**config.mk**
```make
export PLATFORM = ihp-sg13g2
export DESIGN_NAME = galaksija_tape_rec_flat
export DESIGN_NICKNAME = d
export VERILOG_FILES = /design/src/rtl/galaksija_tape_rec_if.sv /design/src/rtl/galaksija_tape_rec.sv /design/src/flat_wrapper.sv
export SDC_FILE = /design/constraint.sdc
export NUM_CORES = 1
export LEC_CHECK = 0
export ABC_AREA = 1
export BUFFER_PORTS_ARGS = -buffer_cell sg13g2_buf_2
export CAP_MARGIN = 20
export CORE_UTILIZATION = 40
export CTS_CLUSTER_SIZE = 5
export DETAILED_ROUTE_END_ITERATION = 8
export PLACE_DENSITY = 0.6
export SETUP_SLACK_MARGIN = 0.3
export SKIP_CTS_REPAIR_TIMING = 1
export SLEW_MARGIN = 20
export SYNTH_ARGS = -nofsm -noshare
export SYNTH_HDL_FRONTEND = slang
export SYNTH_SLANG_ARGS = --single-unit
```
**constraint.sdc**
```tcl
create_clock -name clk -period 2 [get_ports clk]
set_clock_uncertainty 0.2 [all_clocks]
set_input_delay 0.1 -clock clk [delete_from_list [all_inputs] [get_ports clk]]
set_output_delay 0.1 -clock clk [all_outputs]
set_load 0.1 [all_outputs]
```
**src/rtl/galaksija_tape_rec_if.sv**
```systemverilog
// Tape buffer write port from the cassette recorder to the host-visible buffer.
// Master drives a 1-cycle write strobe with address and data; there is no backpressure.
interface galaksija_tape_rec_if #(
  parameter int ADDR_W = 14
) ();
  logic              buf_we;
  logic [ADDR_W-1:0] buf_addr;
  logic [7:0]        buf_data;

  modport master (output buf_we, output buf_addr, output buf_data);
  modport slave  (input  buf_we, input  buf_addr, input  buf_data);
endinterface

```
**src/rtl/galaksija_tape_rec.sv**
```systemverilog
// Cassette recorder: decodes the CPU tape-out pulse train into bytes and writes them to the tape buffer.
// Latency: byte strobe 1 cycle after its 8th bit commits. No backpressure; the buffer accepts every write.
// Optional running byte checksum on rec_sum: define GALAKSIJA_TAPE_REC_SUM_EN.
module galaksija_tape_rec #(
  parameter int          ADDR_W   = 14,
  parameter logic [7:0]  OUT_MASK = 8'h44,
  parameter logic [15:0] HALF_MIN = 16'd600,
  parameter logic [15:0] CELL_MIN = 16'd3000,
  parameter logic [23:0] TIMEOUT  = 24'd2000000
) (
  input  logic                clk,
  input  logic                reset,
  input  logic                rec_en,
  input  logic                latch_wr,
  input  logic [7:0]          latch_data,
  galaksija_tape_rec_if.master buf_if,
  output logic [ADDR_W:0]     rec_len,
  output logic                rec_busy,
  output logic                rec_done,
  output logic                rec_ovf,
  output logic [7:0]          rec_sum
);
  typedef enum logic [1:0] {IDLE, ARMED, CELL, DONE} state_t;

  localparam logic [ADDR_W:0] LEN_ONE = 1;

  state_t      state;
  logic        level, level_q, rec_en_q, one_flag;
  logic [2:0]  bitcnt;
  logic [7:0]  shreg;
  logic [23:0] cnt;

  logic       pulse, full_wr, arm, cell_pulse, commit_byte;
  logic [7:0] new_byte;

  always_comb begin
    pulse       = level & ~level_q;
    full_wr     = buf_if.buf_we & (&buf_if.buf_addr);
    arm         = (state == IDLE) & rec_en & ~rec_en_q;
    cell_pulse  = (state == CELL) & rec_en & ~full_wr & pulse & (cnt >= 24'(CELL_MIN));
    commit_byte = cell_pulse & (bitcnt == 3'd7);
    new_byte    = {one_flag, shreg[7:1]};
  end

  always_ff @(posedge clk) begin
    if (reset) begin
      state           <= IDLE;
      level           <= 1'b0;
      level_q         <= 1'b0;
      rec_en_q        <= 1'b0;
      one_flag        <= 1'b0;
      bitcnt          <= 3'd0;
      shreg           <= 8'h00;
      cnt             <= 24'd0;
      buf_if.buf_we   <= 1'b0;
      buf_if.buf_addr <= '0;
      buf_if.buf_data <= 8'h00;
      rec_len         <= '0;
      rec_busy        <= 1'b0;
      rec_done        <= 1'b0;
      rec_ovf         <= 1'b0;
    end else begin
      rec_en_q      <= rec_en;
      level_q       <= level;
      buf_if.buf_we <= 1'b0;
      if (latch_wr) level <= |(latch_data & OUT_MASK);
      if (cnt != '1) cnt <= cnt + 24'd1;

      case (state)
        IDLE: if (arm) begin
          state           <= ARMED;
          rec_busy        <= 1'b1;
          rec_len         <= '0;
          buf_if.buf_addr <= '0;
          rec_ovf         <= 1'b0;
          rec_done        <= 1'b0;
        end
        ARMED: if (!rec_en) begin
          state    <= IDLE;
          rec_busy <= 1'b0;
        end else if (pulse) begin
          state    <= CELL;
          cnt      <= 24'd0;
          one_flag <= 1'b0;
          bitcnt   <= 3'd0;
          shreg    <= 8'h00;
        end
        CELL: if (!rec_en) begin
          state    <= IDLE;
          rec_busy <= 1'b0;
          shreg    <= 8'h00;
          bitcnt   <= 3'd0;
          one_flag <= 1'b0;
        end else if (full_wr) begin
          state    <= DONE;
          rec_busy <= 1'b0;
          rec_done <= 1'b1;
          rec_ovf  <= 1'b1;
        end else if (pulse) begin
          // Mid-cell pulses keep cnt running: cell length is measured from the cell start.
          if (cell_pulse) begin
            shreg    <= new_byte;
            bitcnt   <= bitcnt + 3'd1;
            cnt      <= 24'd0;
            one_flag <= 1'b0;
            if (commit_byte) begin
              buf_if.buf_we   <= 1'b1;
              buf_if.buf_data <= new_byte;
              buf_if.buf_addr <= rec_len[ADDR_W-1:0];
              rec_len         <= rec_len + LEN_ONE;
            end
          end else if (cnt >= 24'(HALF_MIN)) begin
            one_flag <= 1'b1;
          end
        end else if (cnt == TIMEOUT - 24'd1) begin
          state    <= DONE;
          rec_busy <= 1'b0;
          rec_done <= 1'b1;
        end
        DONE: if (!rec_en) state <= IDLE;
        default: state <= IDLE;
      endcase
    end
  end

`ifdef GALAKSIJA_TAPE_REC_SUM_EN
  always_ff @(posedge clk) begin
    if (reset || arm) rec_sum <= 8'h00;
    else if (commit_byte) rec_sum <= rec_sum + new_byte;
  end
`else
  assign rec_sum = 8'h00;
`endif
endmodule

```
**src/flat_wrapper.sv**
```systemverilog
// flat-port wrapper written by rule: the top's interface ports become plain ports
module galaksija_tape_rec_flat 
#(
  parameter int          ADDR_W   = 14,
  parameter logic [7:0]  OUT_MASK = 8'h44,
  parameter logic [15:0] HALF_MIN = 16'd600,
  parameter logic [15:0] CELL_MIN = 16'd3000,
  parameter logic [23:0] TIMEOUT  = 24'd2000000
)
  (clk, reset, rec_en, latch_wr, latch_data, rec_len, rec_busy, rec_done, rec_ovf, rec_sum, buf_if_buf_we, buf_if_buf_addr, buf_if_buf_data);
  galaksija_tape_rec_if #(.ADDR_W(ADDR_W)) buf_if_i ();
  input  logic clk;
  input  logic reset;
  input  logic rec_en;
  input  logic latch_wr;
  input  logic [7:0] latch_data;
  output logic [ADDR_W:0] rec_len;
  output logic rec_busy;
  output logic rec_done;
  output logic rec_ovf;
  output logic [7:0] rec_sum;
  output wire logic [$bits(buf_if_i.buf_we)-1:0] buf_if_buf_we;
  output wire logic [$bits(buf_if_i.buf_addr)-1:0] buf_if_buf_addr;
  output wire logic [$bits(buf_if_i.buf_data)-1:0] buf_if_buf_data;
  assign buf_if_buf_we = buf_if_i.buf_we;
  assign buf_if_buf_addr = buf_if_i.buf_addr;
  assign buf_if_buf_data = buf_if_i.buf_data;
  galaksija_tape_rec #(.ADDR_W(ADDR_W), .OUT_MASK(OUT_MASK), .HALF_MIN(HALF_MIN), .CELL_MIN(CELL_MIN), .TIMEOUT(TIMEOUT)) u_core (.clk(clk), .reset(reset), .rec_en(rec_en), .latch_wr(latch_wr), .latch_data(latch_data), .buf_if(buf_if_i), .rec_len(rec_len), .rec_busy(rec_busy), .rec_done(rec_done), .rec_ovf(rec_ovf), .rec_sum(rec_sum));
endmodule
```
==> impl_summary.md, run 1 <==
Clock tree
The CTS tree is done. For this design, the sink count on the clock tree is between 80 and 90. The CTS root buffer is sg13g2_buf_4.

The longest clock path from root to sink contains 2 buffers. The count of H-tree levels built during CTS is 4. Buffers inserted during clock tree synthesis total 17.

The clock transition at the registers of the reported paths is around 40 ps. The clock latency at the later pin of the worst-skew pair is 340 ps.

STA
Dividing the final minimum period by the clock period gives 0.8928. Timing would allow up to 560.0 MHz. The actual transition at the worst max-transition pin is 221.8 ps.

Setup repair after global routing could not meet its margin everywhere. Setup violations remaining at the end of the flow were counted as 0. The minimum clock period after layout is 1786 ps.

The number of max-fanout violations in the final report is 1. The number of hold violations in the final report came to 0. Headroom to the max-slew limit came out at 0.9115. The number of max-slew violations in the final report is 0.

For the final routed database, the setup TNS stands at 0 ps.

Yosys
Sorting the synthesized cells by area gives the leading types as sg13g2_dfrbpq_1 (54%), sg13g2_a21oi_1 (6.1%), sg13g2_nor2_1 (5.9%). The library cell with the largest summed area after synthesis is sg13g2_dfrbpq_1. In this run the cell area of the synthesized design comes to around 0.0074 mm2.

The count of yosys warnings during synthesis is 1. The share of the synthesized area in the top cell type is 0.5364. The flip-flop and latch count after synthesis is 81.

The part of the Yosys area used for sequential elements is 0.5364. Dividing the synthesized area by the synthesized cell count gives around 16 um2. The synthesized netlist contains 32 unique library cells. The cell count after synthesis is 475.

Worst setup path
The length in cells of the worst reg-to-reg path is 16. The kind of end point of the critical path is a flip-flop. For the worst setup path, the data required time is 2010 ps.

Data arrives at the worst endpoint at 1800 ps. Across all register-to-register paths, the minimum setup slack is 210 ps. The critical path class is reg -> reg. Of all nets on the critical path, the largest fanout is 6. The launching point of the worst reg2reg path is u_core.cnt[3]. The endpoint of the worst register-to-register path is u_core.rec_len[4]. The worst setup path is launched from a flip-flop.

Detailed routing
The number of search-and-repair iterations in the first detailed-routing pass is 4. The number of DRC markers in iteration 0 is 96. The number of nets with antenna violations after detailed routing is 0. The average detailed-routed wire length per instance is 19.79 um. The sum of routed wire length over all layers is roughly 14,000 um. The count of unresolved DRC violations after routing is 0. Using the TritonRoute via totals, the vias-per-cell ratio works out to 5.053. The via count is 3,648.

Cells and area
The multi-input combinational cells in the finished layout cover a total of 0.003023 mm2. The number of filler cells placed in the layout is 1,010. The antenna cell count is 0. The share of post-route cells with drive strength above 1 is 0.2452. After routing the design area is about 0.0099 mm2.

Compared with the post-synthesis result, the final layout area differs by 33.87%. The top cell types in the final layout, fill and taps aside, are sg13g2_buf_1 (81), sg13g2_tiehi (81), sg13g2_inv_1 (65). The utilization of the core after routing is 0.5530. Across the whole layout, storage elements account for 0.004017 mm2. The number of nets in the final layout is between 700 and 800.

Status
The flow ran to the end, but the final reports show violations. The final reports fail on fanout limit.

Placed design
The count of buffers inserted at the top-level ports is 46. The post-detailed-placement cell area is 0.008562 mm2. The final HPWL from detailed placement is 9980 um. The last weighted congestion value of the routability-driven placer is 0.4597.

Min path
The worst hold path begins at u_core.buf_if.buf_data[2]. The endpoint of the worst hold-timing path is u_core.buf_if.buf_data[2]. Along the worst hold path, the cell count comes to 2. The path class of the lowest-slack min-delay path is reg -> reg.

Floorplanning
In this run the standard cell core region covers 0.01791 mm2. The starting density of the core is 0.4131. The area of the die is 0.02924 mm2.

After floorplanning, the core was divided into 35 placement rows. In this run the count of I/O pins placed on the die edge is 61. During tapcell insertion the tool placed 0 well taps. From left edge to right edge, the die measures 171.0 um. The vertical die dimension is between 150 and 200 um.

Job
The tool flagged a number of max-cap violations equal to 0.

GRT
The initial antenna violation count is 0. Summed over all layers, the global routing overflow is 0. The first-pass GRT wire length is 20,950 um. Entering global routing, the biggest net connects 17 pins. The via count of the first global-routing pass was about 3,500.

In the global route stage, overall resource usage came out at 0.06250.

Power and ir drop
Summing internal, switching and leakage power gives 4.159 mW. The static leakage is roughly 550 nW. IR analysis of the VDD net gives a maximum drop of 6.121 mV. The power density over cell area is 420.0 mW/mm2.
==> cell type report <==
type                            count  area share
Inverter                           55     0.03188
Timing Repair Buffer              154      0.1442
Clock buffer                       17     0.03957
Sequential cell                    81      0.4056
Clock inverter                     15    0.008245
Tie cell                           89     0.06523
Multi-Input combinational cell    311      0.3052
==> per-stage QoR <==
stage / cells / setup WS, ps / hold WS, ps
floorplan: 562 / 266.8 / -27.93
global placement: 616 / 196.3 / 42.01
detailed placement: 616 / 179.3 / 43.97
CTS: 648 / 165.6 / -314.6
global route: 722 / 97.04 / 108.1
finish: 722 / 214.3 / 86.42
==> routing by layer <==
metal | vias to the layer above | routed length [um] | track usage | share of wire
Metal5 | - | 0 | 0 | 0
Metal4 | 0 | 267 | 0 | 0.019
Metal3 | 58 | 5705 | 0.09644 | 0.40
Metal2 | 1579 | 8314 | 0.1602 | 0.58
Metal1 | 2011 | - | - | -
==> kinds of logic (layout without fill, tap and decap cells) <==
logic type      after synthesis  in the layout  share of synthesized area
compound gates              113            113                     0.1548
xor+xnor                     13             13                    0.02551
buf+inv                      81            241                    0.07138
flops                        81             81                     0.5364
other cells                   2             89                   0.001962
simple gates                185            185                     0.2100
==> power breakdown <==
part,internal [mW],switching [mW]
logic,0.201,0.495
registers,2.34,0.0500
clock network,0.626,0.447
==> synthesized netlist by cell type, drive strengths merged <==
cell type and n:
nor2b 5, nand2b 9, nor4 6, tiehi 1, nand2 49, nor3 21, inv 55, nand4 3
nand3b 1, and2 1, a22oi 1, buf 26, and3 4, xnor2 12, nor2 66, xor2 1
a21o 1, a221oi 1, tielo 1, dfrbpq 81, a21oi 70, nand3 20, o21ai 40
==> worst max-delay path by stage <==
stage / start / end / slack (ps) / depth (start not counted)
finish: u_core.cnt[3] / u_core.rec_len[4] / 210 / 16
global route: u_core.cnt[2] / u_core.cnt[2] / 100 / 19
CTS: u_core.cnt[5] / u_core.cnt[2] / 170 / 13
detailed placement: u_core.cnt[5] / u_core.cnt[2] / 180 / 13
global placement: u_core.cnt[5] / u_core.cnt[2] / 200 / 13
floorplan: u_core.cnt[0] / u_core.cnt[19] / 270 / 13
==> worst max-delay path, cell delays in order, from the launching register on <==
cell and delay, ps:
sg13g2_dfrbpq_1 200, sg13g2_nand3_1 130, sg13g2_buf_1 100, sg13g2_buf_1 60, sg13g2_nand2b_1 50, sg13g2_a21oi_2 50, sg13g2_nand2b_1 100, sg13g2_nand2_2 50
sg13g2_nand3_1 110, sg13g2_buf_4 110, sg13g2_nand2_2 50, sg13g2_buf_8 100, sg13g2_buf_8 80, sg13g2_nand2_2 50, sg13g2_nor2_2 90, sg13g2_nor2_2 50
sg13g2_nor3_2 80
==> state kept, by name, summed over array words and instances, names as in the netlist <==
signal                  flops
u_core.one_flag             1
u_core.state                2
u_core.buf_if.buf_addr     14
u_core.rec_len             15
u_core.rec_en_q             1
u_core.rec_busy             1
u_core.rec_done             1
u_core.cnt                 24
u_core.level_q              1
u_core.rec_ovf              1
u_core.buf_if.buf_data      8
u_core.level                1
u_core.buf_if.buf_we        1
u_core.bitcnt               3
u_core.shreg                7
Note: power is estimated with default switching activity, not from simulation.
==> inputs of run 2 (changes only) <==
--- a/config.mk
+++ b/config.mk
@@ -9,9 +9,10 @@
 export BUFFER_PORTS_ARGS = -buffer_cell sg13g2_buf_2
 export CAP_MARGIN = 20
 export CORE_UTILIZATION = 40
-export CTS_CLUSTER_SIZE = 5
+export CTS_CLUSTER_SIZE = 6
 export DETAILED_ROUTE_END_ITERATION = 8
 export PLACE_DENSITY = 0.6
+export RECOVER_POWER = 50
 export SETUP_SLACK_MARGIN = 0.3
 export SKIP_CTS_REPAIR_TIMING = 1
 export SLEW_MARGIN = 20
==> constraint.sdc (replaced) <==
create_clock -name clk -period 2.2 [get_ports clk]
set_clock_uncertainty 0.2 [all_clocks]
set_input_delay 0.11 -clock clk [delete_from_list [all_inputs] [get_ports clk]]
set_output_delay 0.11 -clock clk [all_outputs]
set_load 0.1 [all_outputs]
==> impl_summary.md, run 2 (synthesis gave the netlist of run 1 again) <==
Status
The flow ran to the end, but the final reports show violations. The checks that failed: fanout limit.

Worst setup path
The highest cell delay on the worst timing path is 200 ps (about the same). The length in cells of the worst reg-to-reg path came to 13 (-3). The combined buffer and inverter count along the critical path is 3 (-2). The cell depth of the worst setup path is 13 (-3). The worst setup path is launched from a flip-flop.

The largest fanout on the critical path is 4 (-2). The cell family contributing the most delay on the critical path is simple AND/OR/NAND/NOR gates. The worst setup path is of the reg -> reg kind.

The most prevalent standard cell on the critical path is sg13g2_nand3_1. The worst setup path is captured at a flip-flop. The signal on the critical path passes through nand3_1 -> nor2_1 -> inv_2 -> nor2b_1 -> nand2_2 -> nor2_2 -> nand2b_2 -> nor3_2 -> buf_2 -> nand3_1 -> buf_1 -> xnor2_1 -> a21oi_2. The endpoint required time on the critical path is 2210 ps (+200 ps). The library cell contributing the largest single delay on the critical path is sg13g2_dfrbpq_1. The data arrival time of the worst path came to 1880 ps (+80 ps).

Detailed routing
The average detailed-routed wire length per instance was 19.26 um (-2.7%). The routed via count divided by cell count is 5.160 (+2.1%). The sum of routed wire length over all layers is 12,790 um (-10%). The number of nets with antenna violations after detailed routing is 0 (unchanged). The number of DRC markers in iteration 0 is 121 (+26%). The via count is 3,426 (-6.1%).

The count of unresolved DRC violations after routing is 0 (unchanged). The number of search-and-repair iterations in the first detailed-routing pass is 4 (unchanged).

Clock tree
TritonCTS built the clock tree. The clock transition at the registers of the reported paths was 30 ps (about the same). The number of clock sinks is 81 (unchanged). The count of H-tree levels built during CTS is 4 (unchanged). The tree is rooted in a sg13g2_buf_4. The TritonCTS buffer count is 17 (unchanged).

The clock latency at the later pin of the worst-skew pair is 330 ps (about the same). The worst-case clock buffer depth came to 2 (unchanged).

Min path
The worst hold path belongs to the class reg -> reg. The worst hold path depth is 2 (unchanged).

STA
Setup repair after global routing left no endpoint under its margin. The actual transition at the worst max-transition pin is 439.0 ps (+217.2 ps). The number of max-fanout violations in the final report was 1 (unchanged). The highest achievable clock rate came to 534.9 MHz (-4.5%).

The setup-violating endpoint count in the final report is 0 (unchanged). The relative max-transition margin is 0.8249 (-0.08661). The number of hold violations in the final report is 0 (unchanged). The setup slack after layout was 330.5 ps (+116.1 ps). The number of max-slew violations in the final report came to 0 (unchanged). The minimum clock period after layout is 1870 ps (+83.86 ps). The accumulated negative setup slack was 0 ps (unchanged). The final period utilization was 0.8498 (-0.04305).

GRT
The global routing usage summed across all routing layers came to 0.06124 (-0.001266). The largest net degree at the start of global routing is 17 (unchanged). The residual overflow from global routing came to 0 (unchanged). The initial antenna violation count is 0 (unchanged).

The via count of the first global-routing pass is 3,488 (+0.81%). The first-pass GRT wire length came to 20,750 um (-0.96%).

Placed design
The setup slack at placement came to 243.8 ps (+64.51 ps). The placed cell count is 613 (-0.49%). The last weighted congestion value of the routability-driven placer is 0.4512 (-1.8%). The count of buffers inserted at the top-level ports is 46 (unchanged). The post-detailed-placement cell area is 0.008462 mm2 (-1.2%).

The final HPWL from detailed placement was 9886 um (-0.93%).

Cells and area
The register with the most flip-flops is u_core.cnt. The finished layout cell area is 0.009081 mm2 (-8.3%). Leaving out fill and tap cells, the most frequent cells in the layout are sg13g2_tiehi (81), sg13g2_buf_1 (78), sg13g2_dfrbpq_1 (76). From synthesis to final layout, the design area changed by 22.76%.

The largest registers in the layout are u_core.cnt (24), u_core.rec_len (15), u_core.buf_if.buf_addr (14). The leading cell type in the layout, fill and taps excluded is sg13g2_tiehi. The final standard cell count with taps included and fillers excluded is 664 (-8.0%). The number of nets in the final layout is 663 (-8.0%). The antenna cell count is 0 (unchanged). The share of post-route cells with drive strength above 1 is 0.1130 (-0.1322). The flip-flop count of the largest register after layout is 24 (unchanged).

Floorplanning
The area of the die was 0.02924 mm2 (unchanged). The starting density of the core is 0.4131 (unchanged). The die width came to 171.0 um (unchanged). The placeable core area is 0.01791 mm2 (unchanged). The total I/O pin count is 61 (unchanged). The inserted tap cell count is 0 (unchanged). The number of rows created at floorplan is 35 (unchanged). The vertical die dimension is 171.0 um (unchanged).

Power and ir drop
The maximum VDD drop was 4.939 mV (-19%). The total power is 3.665 mW (-12%). The power density over cell area is 403.6 mW/mm2 (-3.9%). The static leakage is 577.0 nW (+4.6%).

Job
The number of max-cap violations is 0 (unchanged).
run 2: cell count changes in the layout (fill, tap and decap cells not counted), moves of 3 or more:
cell,delta
sg13g2_buf_1,-3
sg13g2_buf_8,-8
sg13g2_buf_2,-43
sg13g2_dfrbpq_2,-22
sg13g2_nand2_1,+6
sg13g2_dfrbpq_1,+22
sg13g2_nor3_2,-7
sg13g2_nand2_2,-6
sg13g2_nor2_2,-6
sg13g2_buf_4,-4
sg13g2_nor2_1,+6
sg13g2_nor3_1,+7
run 2: metal layers:
layer,part of all wire,wire (um),GRT usage
Metal2,0.55,7061,0.1560
Metal4,0.025,315,0
Metal5,0,0,0
Metal3,0.42,5411,0.09523
run 2: final timing paths:
path                                           startpoint                   endpoint  slack, ps
worst max-delay path                        u_core.cnt[4]             u_core.cnt[19]        330
worst min-delay path            u_core.buf_if.buf_data[1]  u_core.buf_if.buf_data[1]         80
worst max register to register              u_core.cnt[4]             u_core.cnt[19]        330
worst min register to register  u_core.buf_if.buf_data[1]  u_core.buf_if.buf_data[1]         80
run 2: worst register-to-register path, stage delays in order (launching register included):
cell and delay (ps):
sg13g2_dfrbpq_1 200, sg13g2_nand3_1 120, sg13g2_nor2_1 130, sg13g2_inv_2 50, sg13g2_nor2b_1 140, sg13g2_nand2_2 110
sg13g2_nor2_2 100, sg13g2_nand2b_2 90, sg13g2_nor3_2 100, sg13g2_buf_2 130, sg13g2_nand3_1 120, sg13g2_buf_1 100
sg13g2_xnor2_1 100, sg13g2_a21oi_2 60
run 2: final cells by class:
type,count,area [um2]
inverter,55,304.8
sequential,81,3977
fill,1100,8827
timing repair buffer,96,769.3
clock inverter,15,81.65
tie,89,645.9
clock buffer,17,391.9
multi-input combinational,311,2910
run 2: where the power goes:
part           switching (mW)  internal (mW)  total [mW]
Combinational           0.423          0.115       0.538
Sequential             0.0430           2.12        2.16
Clock                   0.399          0.568       0.968
run 2: stage by stage:
stage                 util  hold WS (ps)
floorplan                -        -17.93
global placement    0.4725         50.50
detailed placement  0.4725         55.03
CTS                 0.4990        -299.5
global route        0.5071         107.6
finish              0.5071         83.84
==> inputs of run 3 (changes only) <==
--- a/config.mk
+++ b/config.mk
@@ -11,7 +11,7 @@
 export CORE_UTILIZATION = 40
 export CTS_CLUSTER_SIZE = 6
 export DETAILED_ROUTE_END_ITERATION = 8
-export PLACE_DENSITY = 0.6
+export PLACE_DENSITY = 0.62
 export RECOVER_POWER = 50
 export SETUP_SLACK_MARGIN = 0.3
 export SKIP_CTS_REPAIR_TIMING = 1
==> constraint.sdc (replaced) <==
create_clock -name clk -period 1.5 [get_ports clk]
set_clock_uncertainty 0.2 [all_clocks]
set_input_delay 0.075 -clock clk [delete_from_list [all_inputs] [get_ports clk]]
set_output_delay 0.075 -clock clk [all_outputs]
set_load 0.1 [all_outputs]
==> impl_summary.md, run 3 (synthesis gave the netlist of run 1 again) <==
Worst setup path
The register-to-register setup slack came to -110 ps (-440 ps). The family with the most delay on the worst path is simple AND/OR/NAND/NOR gates. The largest fanout on the critical path is 4 (unchanged).

The length in cells of the worst reg-to-reg path is 13 (unchanged). The kind of end point of the critical path is a flip-flop. The endpoint required time on the critical path is 1520 ps (-690 ps). The critical path class is reg -> reg. The data arrival time of the worst path was 1630 ps (-250 ps). The startpoint identified for the worst register-to-register timing path is u_core.cnt[2]. The signal on the critical path passes through nand3_1 -> nor2_2 -> inv_2 -> nor2b_2 -> nand2_2 -> nor2_2 -> nand2b_2 -> nor3_2 -> buf_1 -> nand3_1 -> buf_2 -> xnor2_1 -> a21oi_2.

The highest cell delay on the worst timing path is 190 ps (about the same). The endpoint of the worst register-to-register path is u_core.cnt[19]. The combined buffer and inverter count along the critical path was 3 (unchanged). The library cell contributing the largest single delay on the critical path is sg13g2_dfrbpq_1. The startpoint kind of the worst setup timing path is a flip-flop.

STA
The setup slack after layout is -111.6 ps (-442.1 ps). The post-route worst hold slack came to -252.1 ps (-335.9 ps). The setup-violating endpoint count in the final report is 70 (+70). The relative max-transition margin came to 0.8277 (+0.002760). The number of max-fanout violations in the final report is 1 (unchanged). The number of max-slew violations in the final report is 0 (unchanged).

Setup repair after global routing could not meet its margin everywhere. The final period utilization is 1.074 (+0.2246). The number of hold violations in the final report came to 27 (+27). The highest achievable clock rate was 620.5 MHz (+16%). The minimum clock period after layout came to 1612 ps (-257.9 ps).

The actual transition at the worst max-transition pin was 432.0 ps (-6.920 ps).

Floorplanning
The number of rows created at floorplan is 35 (unchanged). The total I/O pin count was 61 (unchanged). The area of the die is 0.02924 mm2 (unchanged). The die width was 171.0 um (unchanged).

The vertical die dimension came to 171.0 um (unchanged). The starting density of the core is 0.4131 (unchanged). The inserted tap cell count is 0 (unchanged). The placeable core area is 0.01791 mm2 (unchanged).

Power and ir drop
The net switching component of the power is 1.402 mW (+62%). The internal power consumption came to 4.332 mW (+55%). The static leakage is 522.0 nW (-9.5%). The combinational group share of total power is 0.195 (+0.048). The power density over cell area was 549.0 mW/mm2 (+36%). The total power is 5.734 mW (+56%). The switching fraction of total power is 0.2444 (+0.008446).

The clock network fraction of design power is 0.252 (-0.012). The fraction of power consumed by sequential logic is 0.553 (-0.036). The maximum VDD drop came to 12.70 mV (+160%).

Detailed routing
The sum of routed wire length over all layers came to 14,680 um (+15%). The number of DRC markers in iteration 0 is 202 (+67%). The via count is 3,730 (+8.9%). The number of search-and-repair iterations in the first detailed-routing pass is 4 (unchanged). The count of unresolved DRC violations after routing is 0 (unchanged). The average detailed-routed wire length per instance is 19.70 um (+2.3%). The number of nets with antenna violations after detailed routing is 0 (unchanged). The routed via count divided by cell count is 5.007 (-3.0%).

Min path
The worst hold path startpoint is reset. The worst hold path depth is 2 (unchanged). The path class of the lowest-slack min-delay path is in -> reg.

The worst hold path terminates at u_core.cnt[20].

Cells and area
The area growth from synthesis to final layout is 41.21%. The share of post-route cells with drive strength above 1 is 0.2805 (+0.1676). The antenna cell count is 0 (unchanged).

Leaving out fill and tap cells, the most frequent cell in the layout is sg13g2_buf_1. The flip-flop count of the largest register after layout is 24 (unchanged). More flip-flops sit in one register than any other, and that register is u_core.cnt.

In the layout the commonest cells are sg13g2_buf_1 (114), sg13g2_tiehi (81), sg13g2_inv_1 (63). The number of nets in the final layout is 744 (+12%). The largest registers in the layout are u_core.cnt (24), u_core.rec_len (15), u_core.buf_if.buf_addr (14).

Clock tree
The CTS root buffer is sg13g2_buf_4. The number of clock sinks came to 81 (unchanged). The worst-case clock buffer depth was 2 (unchanged). The clock transition at the registers of the reported paths is 30 ps (about the same). The clock latency at the later pin of the worst-skew pair was 340 ps (about the same). The count of H-tree levels built during CTS is 4 (unchanged). TritonCTS built the clock tree. The TritonCTS buffer count came to 17 (unchanged).

Placed design
The last weighted congestion value of the routability-driven placer is 0.4860 (+7.7%). The count of buffers inserted at the top-level ports came to 46 (unchanged). The final HPWL from detailed placement is 10,930 um (+11%).

GRT
The residual overflow from global routing is 0 (unchanged). The via count of the first global-routing pass is 3,793 (+8.7%). The largest net degree at the start of global routing is 17 (unchanged). The first-pass GRT wire length came to 23,000 um (+11%).

The initial antenna violation count is 0 (unchanged). The global routing usage summed across all routing layers came to 0.06815 (+0.006910).

Status
The run finished, with violations left. The final reports fail on hold timing, fanout limit, setup timing.

Job
The number of max-cap violations is 0 (unchanged).
## run 3: worst max path at each step
stage                            from                        end  slack, ps  cells after the start
finish                  u_core.cnt[2]             u_core.cnt[19]       -110                     13
global route            u_core.cnt[2]              u_core.cnt[6]       -250                     13
CTS                    u_core.cnt[13]  u_core.buf_if.buf_data[6]       -170                      8
detailed placement     u_core.cnt[22]  u_core.buf_if.buf_data[6]       -170                      8
global placement       u_core.cnt[12]  u_core.buf_if.buf_data[6]       -150                      8
floorplan           u_core.rec_len[0]         u_core.rec_len[14]       -240                     10
## run 3: per-layer routing
| metal | GRT usage | routed length [um] | vias to the layer above |
|---|---|---|---|
| Metal1 | - | - | 2064 |
| Metal2 | 0.1677 | 8196 | 1637 |
| Metal3 | 0.1106 | 6373 | 29 |
| Metal4 | 0 | 108 | 0 |
| Metal5 | 0 | 0 | - |
## run 3: stage by stage
step	worst slack [ps]	util	area [um2]	setup TNS (ps)	instances
finish	-111.6	0.5833	10450	-4317	745
global route	-245.1	0.5833	10450	-12510	745
CTS	-168.3	0.5462	9781	-6541	719
detailed placement	-168.4	0.5198	9308	-5529	687
global placement	-151.3	0.5198	9308	-3185	687
floorplan	-240.0	-	8372	-8196	562
## run 3: worst register-to-register path: cells and delay by family, from the launching register on
kind | cells | stage delay, ps
buffers and inverters | 3 | 250
AO/OA/AOI/OAI | 1 | 60
XOR/XNOR | 1 | 110
flip-flops | 1 | 190
AND/OR/NAND/NOR | 8 | 690
## run 3: area by class of cell
class,count,area (um2)
Fill cell,1002,7463
Sequential cell,81,4012
Multi-Input combinational cell,311,3246
Timing Repair Buffer,177,1745
Tie cell,89,645.9
Clock buffer,17,391.9
Inverter,55,323.0
Clock inverter,15,81.65
## run 3: power groups by stage
stage	Sequential, mW	Combinational (mW)	Clock, mW
2_1_floorplan	3.45	0.452	0
3_3_place_gp	3.20	0.926	0
3_5_place_dp	3.21	0.934	0
4_1_cts	3.17	0.943	1.48
5_1_grt	3.18	1.20	1.58
6_report	3.17	1.12	1.44
